===== config.mk =====
export PLATFORM = ihp-sg13g2
export DESIGN_NAME = add_sched
export DESIGN_NICKNAME = d
export VERILOG_FILES = /design/src/rtl/add_sched_pkg.sv /design/src/rtl/add_sched_rr_arbiter.sv /design/src/rtl/add_sched.sv
export SDC_FILE = /design/constraint.sdc
export NUM_CORES = 1
export LEC_CHECK = 0
export BUFFER_PORTS_ARGS = -buffer_cell sg13g2_buf_2
export CAP_MARGIN = 25
export CORE_UTILIZATION = 30
export CTS_CLUSTER_DIAMETER = 150
export DETAILED_ROUTE_END_ITERATION = 10
export HOLD_SLACK_MARGIN = 0.05
export REMOVE_ABC_BUFFERS = 1
export SETUP_SLACK_MARGIN = 0.3
export SYNTH_ARGS = -nofsm -noshare
export SYNTH_HDL_FRONTEND = slang
export SYNTH_HIERARCHICAL = 1
export SYNTH_SLANG_ARGS = --single-unit
export TNS_END_PERCENT = 5

===== constraint.sdc =====
create_clock -name clk -period 2.2 [get_ports clk]
set_clock_uncertainty 0.2 [all_clocks]
set_input_delay 0.11 -clock clk [delete_from_list [all_inputs] [get_ports clk]]
set_output_delay 0.11 -clock clk [all_outputs]
set_load 0.1 [all_outputs]

===== src/rtl/add_sched_pkg.sv =====
// Shared types and defaults for the shared-adder scheduler.
// Imported by the arbiter and the top so state encoding stays in one place.
package add_sched_pkg;

    localparam int N_REQ_DEF = 4;
    localparam int W_DEF     = 5;

    typedef enum logic [1:0] {
        ST_IDLE = 2'd0,
        ST_CALC = 2'd1,
        ST_DONE = 2'd2
    } state_t;

endpackage


===== src/rtl/add_sched_rr_arbiter.sv =====
// Round-robin picker: scans from ptr upward, wrapping at N-1, first requester wins.
// Purely combinational; the caller owns the pointer register.
module rr_arbiter
    import add_sched_pkg::*;
#(
    parameter int N  = N_REQ_DEF,
    parameter int IW = $clog2(N_REQ_DEF)
) (
    input  logic [N-1:0]  req,
    input  logic [IW-1:0] ptr,
    output logic [N-1:0]  winner,
    output logic [IW-1:0] idx,
    output logic          any
);

    int j;

    always_comb begin
        winner = '0;
        idx    = '0;
        any    = 1'b0;
        j      = 0;
        for (int i = 0; i < N; i++) begin
            j = int'(ptr) + i;
            if (j >= N) begin
                j = j - N;
            end
            if (!any && req[j]) begin
                any       = 1'b1;
                winner[j] = 1'b1;
                idx       = IW'(j);
            end
        end
    end

endmodule


===== src/rtl/add_sched.sv =====
// Time-shares one adder between N_REQ requesters: grant/capture, add, then hold
// the result until the consumer accepts it.
module add_sched
    import add_sched_pkg::*;
#(
    parameter int N_REQ = N_REQ_DEF,
    parameter int W     = W_DEF,
    localparam int IW   = $clog2(N_REQ)
) (
    input  logic               clk,
    input  logic               rst,
    input  logic [N_REQ-1:0]   req,
    input  logic [N_REQ*W-1:0] opa,
    input  logic [N_REQ*W-1:0] opb,
    output logic [N_REQ-1:0]   gnt,
    output logic               rsp_valid,
    input  logic               rsp_ready,
    output logic [IW-1:0]      rsp_id,
    output logic [W:0]         rsp_sum,
    output logic               busy
);

    state_t           state_q, state_d;
    logic [IW-1:0]    ptr_q, ptr_d;
    logic [W-1:0]     a_q, a_d;
    logic [W-1:0]     b_q, b_d;
    logic [IW-1:0]    id_q, id_d;
    logic [N_REQ-1:0] gnt_q, gnt_d;
    logic             rsp_valid_q, rsp_valid_d;
    logic [IW-1:0]    rsp_id_q, rsp_id_d;
    logic [W:0]       rsp_sum_q, rsp_sum_d;

    logic [N_REQ-1:0] arb_win;
    logic [IW-1:0]    arb_idx;
    logic             arb_any;
    logic [W:0]       sum;

    rr_arbiter #(
        .N  (N_REQ),
        .IW (IW)
    ) u_arb (
        .req    (req),
        .ptr    (ptr_q),
        .winner (arb_win),
        .idx    (arb_idx),
        .any    (arb_any)
    );

    // The only adder; it always works on the captured operands.
    assign sum = {1'b0, a_q} + {1'b0, b_q};

    always_comb begin
        state_d     = state_q;
        ptr_d       = ptr_q;
        a_d         = a_q;
        b_d         = b_q;
        id_d        = id_q;
        gnt_d       = '0;
        rsp_valid_d = rsp_valid_q;
        rsp_id_d    = rsp_id_q;
        rsp_sum_d   = rsp_sum_q;
        case (state_q)
            ST_IDLE: begin
                if (arb_any) begin
                    a_d     = opa[arb_idx*W +: W];
                    b_d     = opb[arb_idx*W +: W];
                    id_d    = arb_idx;
                    gnt_d   = arb_win;
                    ptr_d   = (arb_idx == IW'(N_REQ - 1)) ? '0 : arb_idx + IW'(1);
                    state_d = ST_CALC;
                end
            end
            ST_CALC: begin
                rsp_sum_d   = sum;
                rsp_id_d    = id_q;
                rsp_valid_d = 1'b1;
                state_d     = ST_DONE;
            end
            ST_DONE: begin
                if (rsp_ready) begin
                    rsp_valid_d = 1'b0;
                    state_d     = ST_IDLE;
                end
            end
            default: begin
                state_d = ST_IDLE;
            end
        endcase
    end

    always_ff @(posedge clk or posedge rst) begin
        if (rst) begin
            state_q     <= ST_IDLE;
            ptr_q       <= '0;
            a_q         <= '0;
            b_q         <= '0;
            id_q        <= '0;
            gnt_q       <= '0;
            rsp_valid_q <= 1'b0;
            rsp_id_q    <= '0;
            rsp_sum_q   <= '0;
        end else begin
            state_q     <= state_d;
            ptr_q       <= ptr_d;
            a_q         <= a_d;
            b_q         <= b_d;
            id_q        <= id_d;
            gnt_q       <= gnt_d;
            rsp_valid_q <= rsp_valid_d;
            rsp_id_q    <= rsp_id_d;
            rsp_sum_q   <= rsp_sum_d;
        end
    end

    assign gnt       = gnt_q;
    assign rsp_valid = rsp_valid_q;
    assign rsp_id    = rsp_id_q;
    assign rsp_sum   = rsp_sum_q;
    assign busy      = (state_q != ST_IDLE);

endmodule

Yosys cells after proc, flatten, opt, wreduce, memory -nomap -nowiden
Index checks and enable logic that the tools add are counted.
Operators by class
  add/sub/neg operators: 9
  multipliers: 1
  $lt $le $gt $ge: 12
  equal/unequal tests: 5
  shift operators: 2
  mux-type cells: 44
  bitwise operators: 3
  reductions and logical operators: 16
Operators by type and width (count)
  $ge 32x1->1 const B: 4
  $lt 32x4->1 const B: 4
  $mux 32: 4
  $ge 32x4->1 const B: 3
  $sub 32x4->32 const B: 3
  $shiftx 20x6->5: 2
  $mux 4: 6
  $mux 1: 17
  $mux 2: 7
  $or 4x4->4: 3
  $bmux 1 s2: 4
  $demux 1 s2: 4
  $logic_and 1x1->1: 7
  $add 2x2->3 const B: 2
  $add 5x5->6: 1
  $pmux 2 s3: 1
  $reduce_and 2->1: 3
  $mul 2x3->5 const B: 1
  $eq 2x2->1 const B: 2
  $ne 2x2->1 const B: 2
  $reduce_bool 2->1: 2
  $sub 2x3->4 const B: 1
  $add 2x1->3 const B: 1
  $ge 2x3->1 const B: 1
  other kinds (5): 7
Storage, ports and cells
  flip-flop bits (word level): 29
  bits of input ports: 47
  output and inout bits: 14
  word-level logic and storage cells: 101

Depth between registers and ports, before layout
Gate-level depths: netlist of the first run.
  depth in word-level cells: 17
  gate-level depth with buffers: 8
  mapped depth without buffers: 6

By module
Netlist of the first run, hierarchy kept.
By module, submodules not included
  add_sched: times used 1, cells an instance 119, area an instance 2697.9 um^2, seq. area each 1420.7 um^2
  rr_arbiter: times used 1, cells an instance 33, area an instance 326.6 um^2, seq. area each 0.0 um^2

Least setup slack after synthesis of the first run
OpenSTA, ideal clock, no wires.
  kind: flip-flop to flip-flop
  start point: register ptr_q[1]
  end point: register b_q[1]
  arrival: 1.190 ns
  required time: 1.877 ns
  setup slack: 0.687 ns
  stages on the path, launching flop included: 8
  clock period less this slack: 1.513 ns
  cells stage by stage: dfrbpq_1 > buf_16 > or2_2 > o21ai_1 > a221oi_1 > buf_1 > mux4_1 > mux2_2
Between the ends
  cells in the longest elaborated chain, start to end: 17
  elaborated cells on any way between the ends: 44
RTL lines
  start, declared: line add_sched.sv:24  | logic [IW-1:0] ptr_q, ptr_d;
  start signal, assigned: line add_sched.sv:104  | ptr_q <= ptr_d;
  parallel branches: the longest is 14 deep, another holds $sub 32x4->32
  $mux 2 *: line add_sched_rr_arbiter.sv:28  | if (!any && req[j]) begin
  named net arb_idx[1]: line add_sched.sv:34  | logic [IW-1:0] arb_idx;
  $mul 2x3->5 *: line add_sched.sv:66  | b_d = opb[arb_idx*W +: W];
  $shiftx 20x6->5 *: line add_sched.sv:66
  end signal, assigned: line add_sched.sv:96  | b_q <= '0;
  end signal, assigned: line add_sched.sv:106  | b_q <= b_d;
  end, declared: line add_sched.sv:26  | logic [W-1:0] b_q, b_d;
Mark *: on every way through the listed nets, which the timed path passes. The select of a mux whose other input is x is not followed.
A chain may end at the register's enable or synchronous reset.

Worst setup path after layout of the first run
Ends and elaborated chain as after synthesis.

==> results by group, run 1 <==
Die
  • Tap cells: 0
  • Floorplan die height: 135 um
  • Effective utilization at floorplan: 30.8%
  • Total I/O pin count: 61
  • X dimension of the die: 135 um
  • Standard-cell row count: 26
  • DIE AREA: 18300 um2
  • Core Footprint: 9810 um2

Synth
  • Ys Warns: 4
  • Share of Yosys cell area claimed by the top area cell type: 47.0%
  • Syn_area_per_cell: 19.9 um2
  • Synthesized area: 3020 um2
  • Register area share after synthesis: 47.0%
  • Commonest cells in the synthesized netlist: sg13g2_dfrbpq_1 (29), sg13g2_o21ai_1 (16), sg13g2_mux2_1 (13)
  • Synth Register Bits: 29
  • Top-count cell post-synth: sg13g2_dfrbpq_1
  • Distinct cells, synth: 28
  • Cells taking the most area after synthesis: sg13g2_dfrbpq_1 (47%), sg13g2_mux4_1 (13%), sg13g2_mux2_1 (7.8%), sg13g2_o21ai_1 (4.8%), sg13g2_xnor2_1 (3.8%)
  • Dominant synthesized flop cell: sg13g2_dfrbpq_1
  • Syn Inst Count: 152
  • Post-synthesis cell type with the largest combined area: sg13g2_dfrbpq_1

Worst hold path
  • Classification of the worst-slack hold path: in -> async

Power
  • P per Cell Area: 635 nW/um2
  • VDD IR-drop max: 10.6 mV
  • Power Total: 2810 uW
  • Total net switching power: 990 uW
  • Total leakage power: 0.371 uW
  • Clk pwr share: 9.9%
  • Share of total power in sequential cells: 42.5%
  • Combinational fraction of design power: 47.6%
  • Cell Int Power: 1820 uW
  • Switching part of the total: 35.3%

Timing
  • Final setup violation count: 0
  • Hold slack: 0.0560 ns
  • Number of max-slew violations in the final report: 0
  • Share of the cycle needed by the critical path after routing: 83.2%
  • Worst Slack Setup Final: 0.370 ns
  • Min cycle time layout: 1.83 ns
  • Highest attainable clock frequency: 546 MHz
  • Setup repair after global routing missed its margin: false
  • Max-fanout violation count: 0
  • Count of final hold-check violations: 0
  • Measured slew at the worst slew-check pin: 0.331 ns
  • Relative slew margins: 86.8%

Worst setup path
  • Worst Setup Start Kind: flip-flop
  • Data required time at the worst endpoint: 2.10 ns
  • WS Path Type: reg -> reg
  • Data arrival time of the worst path: 1.73 ns
  • CP Max Fanout: 8
  • Worst setup EP type: flip-flop

GRT
  • Global router's overall resource usage: 5.27%
  • Overflow left after global routing: 0
  • Global-route wire length before repair: 10.4 mm
  • Vias in the first global route: 1559
  • Largest net degree at the start of global routing: 9
  • Antenna violations before repair: 0

Clock network
  • Count of H-tree levels built during CTS: 3
  • TritonCTS Buffers: 9
  • Number of clock sinks: 29
  • Skew-Pair Late Insertion Delay: 0.21 ns
  • Clock Path Buffers: 2
  • CTS tree: done
  • Clock-pin transition on the worst setup and hold timing paths: 0.04 ns
  • Root Driver: sg13g2_buf_4

Route
  • Via count: 1500
  • Drt first-iter violations: 121
  • Vias per cell: 5.43
  • Wire per inst: 24.6 um
  • Remaining antenna violation count: 0
  • Wire length reported by the detailed router: 6.79 mm
  • Remaining DRCs: 0
  • Router iterations before antenna repair: 4

Place
  • Count of input and output buffers: 60
  • DPL Wire Length: 4.83 mm
  • GP Congestion: 0.556
  • # placed instances: 216
  • Worst setup timing slack at the placement stage: 0.376 ns

Cells and area
  • Fin nets: 322
  • Layout cell share with drive strength beyond 1: 27.9%
  • Antenna diode count: 0
  • Fill cells: 585
  • Final cell count without fillers: 276
  • Growth of design area from synthesis to finish: 46.3%

Run
  • Count of maximum capacitance violations: 0

Status
  • Status: complete, no violations
==> routing by layer <==
layer / GRT usage [%] / wire length (um)
Metal4: 0 / 81
Metal3: 7.61 / 2890
Metal2: 14.3 / 3820
Metal5: 0 / 0
==> kinds of logic after synthesis <==
kind of cell,share of synthesized area (%)
and+or+nand+nor,11.3
AOI/OAI and AO/OA,9.83
DFF,47.0
muxes,21.1
buffers and inverters,6.48
xor gates and xnor gates,4.32
==> area by class of cell <==
| type | instances | area, um2 | area share [%] |
|---|---|---|---|
| Clock buffer | 9 | 131 | 2.95 |
| Clock inverter | 3 | 16.3 | 0.369 |
| Inverter | 11 | 65.3 | 1.48 |
| Multi-Input combinational cell | 105 | 1410 | 31.8 |
| Sequential cell | 29 | 1420 | 32.1 |
| Timing Repair Buffer | 119 | 1380 | 31.3 |
==> worst max-delay path, cell delays in order (launching register included) <==
cell	delay (ns)
sg13g2_dfrbpq_1	0.26
sg13g2_buf_1	0.14
sg13g2_or2_2	0.12
sg13g2_nand2_2	0.04
sg13g2_a221oi_1	0.30
sg13g2_buf_4	0.27
sg13g2_mux4_1	0.25
sg13g2_mux2_2	0.13
==> registers in the layout, summed over array words and instances, names as in the netlist <==
| name | flops |
|---|---|
| rsp_id | 2 |
| b_q | 5 |
| rsp_valid | 1 |
| state_q | 2 |
| rsp_sum | 6 |
| id_q | 2 |
| a_q | 5 |
| ptr_q | 2 |
| gnt | 4 |
==> repair_timing <==
item | in CTS | in global routing
gates resized for setup | 0 | 1
setup buffers | 0 | 4
hold buffers | 41 | 3
endpoints found under the setup margin | 0 | 8
hold endpoints to repair | 16 | 1
==> stage by stage <==
stage / utilization, % / TNS (ns) / instance area (um2)
CTS: 44.2 / 0 / 4340
detailed placement: 35.9 / 0 / 3520
finish: 45.1 / 0 / 4420
floorplan: - / -1.86 / 2890
global placement: 35.9 / 0 / 3520
global route: 45.1 / 0 / 4420
==> power groups by stage <==
stage / Combinational [uW] / Sequential [uW] / Clock [uW]
3_3_place_gp: 1250 / 1200 / 0
4_1_cts: 1330 / 1200 / 283
5_1_grt: 1440 / 1220 / 306
2_1_floorplan: 733 / 1490 / 0
3_5_place_dp: 1270 / 1200 / 0
6_report: 1340 / 1190 / 279
==> cells in the final DEF, fill, tap and decap left out <==
cell and instances:
sg13g2_or2_2 1, sg13g2_or2_1 2, sg13g2_inv_1 13, sg13g2_buf_1 12, sg13g2_mux2_1 13, sg13g2_a221oi_1 2, sg13g2_xor2_1 1, sg13g2_o21ai_1 16
sg13g2_a22oi_1 3, sg13g2_nand2_1 12, sg13g2_buf_2 62, sg13g2_dlygate4sd3_1 44, sg13g2_dfrbpq_1 29, sg13g2_nand3_1 2, sg13g2_nand2_2 2, sg13g2_mux4_1 10
sg13g2_nor2b_1 2, sg13g2_xnor2_1 8, sg13g2_nor3_1 1, sg13g2_mux2_2 1, sg13g2_a21oi_1 10, sg13g2_buf_4 10, sg13g2_nand2b_1 5, sg13g2_or3_1 1
sg13g2_nor2_1 9, sg13g2_inv_4 1, sg13g2_and2_1 4
==> final timing paths <==
path / cells after the start / slack [ns] / startpoint / to
worst max-delay path: 7 / 0.37 / ptr_q[1] / b_q[1]
worst min-delay path: 2 / 0.06 / rst / ptr_q[1]
worst max register to register: 7 / 0.37 / ptr_q[1] / b_q[1]
worst min register to register: 2 / 0.08 / rsp_sum[1] / rsp_sum[1]
max in group asynchronous: 3 / 1.45 / rst / a_q[1]
min in group clk: 3 / 0.06 / opb[19] / b_q[4]
(Power assumes the default switching activity.)
==> inputs of run 2 (changes only) <==
==> constraint.sdc (replaced) <==
create_clock -name clk -period 1.5 [get_ports clk]
set_clock_uncertainty 0.2 [all_clocks]
set_input_delay 0.075 -clock clk [delete_from_list [all_inputs] [get_ports clk]]
set_output_delay 0.075 -clock clk [all_outputs]
set_load 0.1 [all_outputs]
==> run 2 against run 1 <==
Compared with the run above: critical path depth did not move; total power grew 51%; first-iteration DRC count rose by 6.6%; register-to-register slack worse by 0.31 ns; combinational power rose by 56%; utilization grew 2.1 points; critical path type unchanged; critical endpoint is now b_q[0].
==> results by group, run 2 (synthesis gave the netlist of run 1 again) <==
Timing
  • Relative slew margins: 90.9%
  • Final setup violation count: 0
  • Share of the cycle needed by the critical path after routing: 95.7%
  • Highest attainable clock frequency: 697 MHz
  • Max-fanout violation count: 0
  • Measured slew at the worst slew-check pin: 0.227 ns
  • Number of max-slew violations in the final report: 0
  • Setup repair after global routing missed its margin: true
  • Count of final hold-check violations: 0
  • Min cycle time layout: 1.44 ns

Cells and area
  • Max reg flops: 6
  • Layout cell share with drive strength beyond 1: 31.4%
  • Most common cell after layout, fill and taps aside: sg13g2_buf_2
  • Growth of design area from synthesis to finish: 53.1%
  • Fin nets: 333
  • Most used cells in the layout excluding fill and tap cells: sg13g2_buf_2 (67), sg13g2_dlygate4sd3_1 (46), sg13g2_dfrbpq_1 (27)
  • Antenna diode count: 0
  • Final cell count without fillers: 287
  • Final Core Density: 47.2%

Clock network
  • CTS tree: done
  • Number of clock sinks: 29
  • Clock Path Buffers: 2
  • Clock-pin transition on the worst setup and hold timing paths: 0.04 ns
  • Skew-Pair Late Insertion Delay: 0.22 ns
  • Root Driver: sg13g2_buf_4
  • Hold_buf cts: 48
  • TritonCTS Buffers: 9
  • Count of H-tree levels built during CTS: 3

Die
  • DIE AREA: 18300 um2
  • X dimension of the die: 135 um
  • Tap cells: 0
  • Standard-cell row count: 26
  • Core Footprint: 9810 um2
  • Total I/O pin count: 61
  • Floorplan die height: 135 um
  • Effective utilization at floorplan: 30.8%

GRT
  • Vias in the first global route: 1657
  • Largest net degree at the start of global routing: 9
  • Global router's overall resource usage: 5.71%
  • Antenna violations before repair: 0
  • Overflow left after global routing: 0
  • Global-route wire length before repair: 11.2 mm

Route
  • Via count: 1551
  • Vias per cell: 5.40
  • Wire per inst: 25.0 um
  • Router iterations before antenna repair: 4
  • Remaining DRCs: 0
  • Drt first-iter violations: 129
  • Remaining antenna violation count: 0
  • Wire length reported by the detailed router: 7.18 mm

Power
  • Total leakage power: 0.364 uW
  • VDD IR-drop max: 5.99 mV
  • Clk pwr share: 9.6%
  • Combinational fraction of design power: 49.4%
  • Switching part of the total: 34.9%
  • P per Cell Area: 914 nW/um2
  • Total net switching power: 1480 uW
  • Share of total power in sequential cells: 41.0%
  • Cell Int Power: 2750 uW

Worst setup path
  • WS Path Type: reg -> reg
  • Data required time at the worst endpoint: 1.40 ns
  • Critical path, cell by cell: or2_2 -> nand2_2 -> a221oi_1 -> buf_2 -> buf_16 -> mux4_1 -> mux2_1
  • CP Max Fanout: 8
  • Cell type of the slowest stage on the worst timing path: sg13g2_mux4_1
  • Worst setup EP type: flip-flop
  • Delay-heaviest family, CP: multiplexers
  • WP buf/inv: 2
  • Highest cell delay on the worst timing path: 0.23 ns
  • Worst Setup Start Kind: flip-flop
  • Data arrival time of the worst path: 1.33 ns

Place
  • GP Congestion: 0.563
  • # placed instances: 223
  • Count of input and output buffers: 60
  • DPL Wire Length: 4.91 mm

Run
  • Count of maximum capacitance violations: 0

Worst hold path
  • Classification of the worst-slack hold path: in -> reg

Status
  • Status: complete, no violations
-- run 2: cell count changes in the layout (fill, tap and decap cells not counted) --
cell | previous run | this run
sg13g2_buf_1 | 12 | 10
sg13g2_inv_2 | 0 | 1
sg13g2_dlygate4sd3_1 | 44 | 46
sg13g2_inv_1 | 13 | 12
sg13g2_buf_8 | 0 | 2
sg13g2_nor2_1 | 9 | 8
sg13g2_buf_4 | 10 | 11
sg13g2_dlygate4sd2_1 | 0 | 2
sg13g2_dfrbpq_2 | 0 | 2
sg13g2_buf_2 | 62 | 67
sg13g2_dfrbpq_1 | 29 | 27
sg13g2_buf_16 | 0 | 1
sg13g2_nor2_2 | 0 | 1
-- run 2: per-layer routing --
layer	GRT usage (%)	up-vias	wire length, um
Metal2	15.6	684	4070
Metal4	0.0259	0	207
Metal1	-	837	-
Metal5	0	-	0
Metal3	8.07	30	2900
-- run 2: power by group through the flow --
| stage | Sequential [uW] | Clock [uW] | Combinational, uW |
|---|---|---|---|
| 3_3_place_gp | 1740 | 0 | 1910 |
| 6_report | 1740 | 406 | 2090 |
| 2_1_floorplan | 2190 | 0 | 1080 |
| 5_1_grt | 1780 | 454 | 2250 |
| 4_1_cts | 1740 | 418 | 2050 |
| 3_5_place_dp | 1750 | 0 | 1940 |
-- run 2: what timing repair did --
action | in CTS | in global routing
pin swaps | 2 | 4
resized for setup | 3 | 14
setup buffers | 3 | 1
endpoints found under the hold margin | 21 | 1
setup endpoints to repair | 11 | 23
-- run 2: cell type report --
type,instances,area [um2]
inverters,11,67.1
fillers,561,5180
flip-flops and latches,29,1420
clock buffers,9,131
multi-input cells,105,1410
clock inverters,3,16.3
repair buffers,130,1580
-- run 2: worst min-delay path: cells and delay by family --
family                 cells  cell delay, ns
AO/OA/AOI/OAI              1            0.07
multiplexers               1            0.11
buffers and inverters      2            0.15
-- run 2: stage by stage --
step	worst slack, ns	hold WS (ns)	area (um2)	total power [uW]	setup TNS, ns
CTS	0.0687	0.0351	4580	4210	0
floorplan	-0.906	-0.0440	2890	3270	-10.80
finish	0.0643	0.0379	4630	4230	0
global placement	0.00612	0.0285	3610	3650	0
global route	-0.00278	0.0366	4630	4480	-0.00278
detailed placement	-0.0501	0.0312	3610	3690	-0.137
-- run 2: worst paths after layout --
check,slack (ns),end,cells after the start,startpoint
setup / recovery,0.06,b_q[0],7,ptr_q[1]
setup reg to reg,0.06,b_q[0],7,ptr_q[1]
hold reg to reg,0.08,rsp_sum[1],2,rsp_sum[1]
max in group asynchronous,0.35,a_q[1],5,rst
min in group asynchronous,0.40,rsp_sum[5],3,rst
hold / removal,0.04,id_q[1],4,req[0]
==> inputs of run 3 (changes only) <==
--- a/config.mk
+++ b/config.mk
@@ -15,6 +15,5 @@
 export SETUP_SLACK_MARGIN = 0.3
 export SYNTH_ARGS = -nofsm -noshare
 export SYNTH_HDL_FRONTEND = slang
-export SYNTH_HIERARCHICAL = 1
 export SYNTH_SLANG_ARGS = --single-unit
 export TNS_END_PERCENT = 5
==> run 3 against run 2 <==
Compared with the run above: sequential cell count unchanged; sequential power about the same; critical endpoint is now ptr_q[1]; non-clock buffer count increased by 1; synthesized cell count decreased by 7.9%; critical path depth increased by 3.
==> results by group, run 3 <==
Timing
  • Min cycle time layout: 1.36 ns
  • Setup TNS: 0 ns
  • Max-fanout violation count: 0
  • Share of the cycle needed by the critical path after routing: 90.9%
  • Number of max-slew violations in the final report: 0
  • Setup repair after global routing missed its margin: true
  • Relative slew margins: 89.4%
  • Count of final hold-check violations: 0
  • Measured slew at the worst slew-check pin: 0.265 ns
  • Final setup violation count: 0
  • Highest attainable clock frequency: 733 MHz

Worst setup path
  • Setup slack, reg-to-reg: 0.14 ns
  • Worst setup EP type: flip-flop
  • Critical R2R Capture: ptr_q[1]
  • WP buf/inv: 5
  • Cell type of the slowest stage on the worst timing path: sg13g2_dfrbpq_2
  • Count of cell instances traversed by the critical path: 10
  • Data required time at the worst endpoint: 1.40 ns
  • Worst setup startpoint: ptr_q[0]
  • CP Capture Point: ptr_q[1]
  • Dominant cell type by count on the critical path: sg13g2_buf_1
  • Worst Setup Start Kind: flip-flop
  • Delay-heaviest family, CP: simple AND/OR/NAND/NOR gates
  • Highest cell delay on the worst timing path: 0.21 ns
  • Reg2reg start: ptr_q[0]
  • Count of cells along the worst register-to-register path: 10
  • Critical path, cell by cell: nand2b_1 -> buf_1 -> buf_1 -> buf_1 -> buf_1 -> buf_1 -> a21oi_1 -> o21ai_1 -> and3_1 -> or3_1
  • Data arrival time of the worst path: 1.26 ns
  • WS Path Type: reg -> reg
  • CP Max Fanout: 3

Run
  • Count of maximum capacitance violations: 0

Place
  • Count of input and output buffers: 60
  • Placed standard-cell area: 3490 um2
  • GP Congestion: 0.542
  • DPL Wire Length: 4.75 mm

Route
  • Vias per cell: 5.47
  • Via count: 1522
  • Wire length reported by the detailed router: 7.47 mm
  • Router iterations before antenna repair: 4
  • Remaining antenna violation count: 0
  • Wire per inst: 26.9 um
  • Remaining DRCs: 0
  • Drt first-iter violations: 107

GRT
  • Global router's overall resource usage: 5.70%
  • Largest net degree at the start of global routing: 9
  • Vias in the first global route: 1525
  • Global-route wire length before repair: 10.8 mm
  • Overflow left after global routing: 0
  • Antenna violations before repair: 0

Die
  • Total I/O pin count: 61
  • Tap cells: 0
  • Floorplan die height: 134 um
  • Effective utilization at floorplan: 31.6%
  • Core Footprint: 9300 um2
  • X dimension of the die: 134 um
  • Standard-cell row count: 25
  • DIE AREA: 17900 um2

Clock network
  • Clock-pin transition on the worst setup and hold timing paths: 0.04 ns
  • CTS tree: done
  • Clock Path Buffers: 2
  • TritonCTS Buffers: 9
  • Number of clock sinks: 29
  • Skew-Pair Late Insertion Delay: 0.21 ns
  • Count of H-tree levels built during CTS: 3
  • Root Driver: sg13g2_buf_4

Power
  • Clk pwr share: 9.8%
  • Switching part of the total: 35.1%
  • P per Cell Area: 920 nW/um2
  • Share of total power in sequential cells: 41.4%
  • Combinational fraction of design power: 48.8%
  • VDD IR-drop max: 11.7 mV
  • Cell Int Power: 2700 uW
  • Total leakage power: 0.337 uW
  • Total net switching power: 1460 uW

Synth
  • Distinct cells, synth: 27
  • Dominant synthesized flop cell: sg13g2_dfrbpq_1
  • Syn_area_per_cell: 21.0 um2
  • Synthesized area: 2940 um2
  • Share of Yosys cell area claimed by the top area cell type: 48.4%
  • Synth Register Bits: 29
  • Post-synthesis cell type with the largest combined area: sg13g2_dfrbpq_1
  • Commonest cells in the synthesized netlist: sg13g2_dfrbpq_1 (29), sg13g2_mux2_1 (14), sg13g2_nand2_1 (13)
  • Register area share after synthesis: 48.4%
  • Syn Inst Count: 140
  • Cells taking the most area after synthesis: sg13g2_dfrbpq_1 (48%), sg13g2_mux4_1 (13%), sg13g2_mux2_1 (8.7%), sg13g2_o21ai_1 (3.7%), sg13g2_nand2_1 (3.2%)
  • Ys Warns: 1
  • Top-count cell post-synth: sg13g2_dfrbpq_1

Cells and area
  • Antenna diode count: 0
  • Most common cell after layout, fill and taps aside: sg13g2_buf_2
  • Max reg flops: 6
  • Final Core Density: 48.7%
  • Fill cells: 528
  • Finished layout cell area: 4530 um2
  • Growth of design area from synthesis to finish: 54.2%
  • Fin nets: 324
  • Layout cell share with drive strength beyond 1: 30.6%
  • Most used cells in the layout excluding fill and tap cells: sg13g2_buf_2 (63), sg13g2_dlygate4sd3_1 (47), sg13g2_dfrbpq_1 (27)

Status
  • Status: complete, no violations

Worst hold path
  • Source of the worst hold timing path: rsp_sum[2]
  • Classification of the worst-slack hold path: reg -> reg
## run 3: stage by stage
stage / setup WS [ns] / power (uW) / hold slack, ns / std cells
2_1_floorplan: -0.314 / 3230 / -0.0561 / 135
3_3_place_gp: 0.145 / 3580 / 0.0104 / 208
3_5_place_dp: 0.129 / 3610 / 0.0139 / 208
4_1_cts: 0.170 / 4150 / -0.127 / 275
5_1_grt: 0.0898 / 4390 / 0.0906 / 278
6_report: 0.136 / 4170 / 0.0815 / 278
## run 3: area by class of cell
type                    count  area (um2)  share of cell area (%)
repair buffers            131        1520                    33.6
flip-flops and latches     29        1420                    31.5
clock inverters             3        16.3                   0.361
clock buffers               9         131                    2.89
inverters                   8        54.4                    1.20
multi-input cells          98        1380                    30.5
## run 3: power groups by stage
stage | Clock (uW) | Combinational [uW] | Sequential (uW)
after floorplan | 0 | 1060 | 2170
after detailed placement | 0 | 1870 | 1740
after global placement | 0 | 1850 | 1730
after CTS | 418 | 2010 | 1730
after global routing | 454 | 2170 | 1770
final | 408 | 2030 | 1730
## run 3: cells by family after synthesis
family	Yosys count	share of synthesized area [%]
DFF	29	48.4
and+or+nand+nor	41	11.9
muxes	25	22.3
AOI/OAI and AO/OA	24	8.46
xor gates and xnor gates	8	3.96
buffers and inverters	13	5.01
## run 3: layer usage
layer	part of all wire [%]	up-vias	GRT usage, %	wire [um]
Metal5	0	-	0	0
Metal4	3.1	0	0.289	228
Metal3	38	34	7.71	2810
Metal2	59	676	15.8	4430
Metal1	-	812	-	-
## run 3: timing repair
action,CTS,global route
hold endpoints to repair,21,3
resized for setup,5,4
setup buffers,9,2
hold buffers,46,1
pin swaps,2,3
endpoints found under the setup margin,13,20
## run 3: worst min-delay path by stage
stage                             to  slack [ns]  depth (start not counted)
after global placement     rsp_valid        0.01                          2
after CTS                     gnt[0]       -0.13                          2
after global routing          gnt[0]        0.09                          5
after detailed placement   rsp_valid        0.01                          2
after floorplan            rsp_valid       -0.06                          1
final                     rsp_sum[2]        0.08                          2
## run 3: worst register-to-register path, delay by kind of cell, from the launching register on
family,cells,stage delay [ns]
simple gates,3,0.36
flops,1,0.21
buf+inv,5,0.32
compound gates,2,0.15
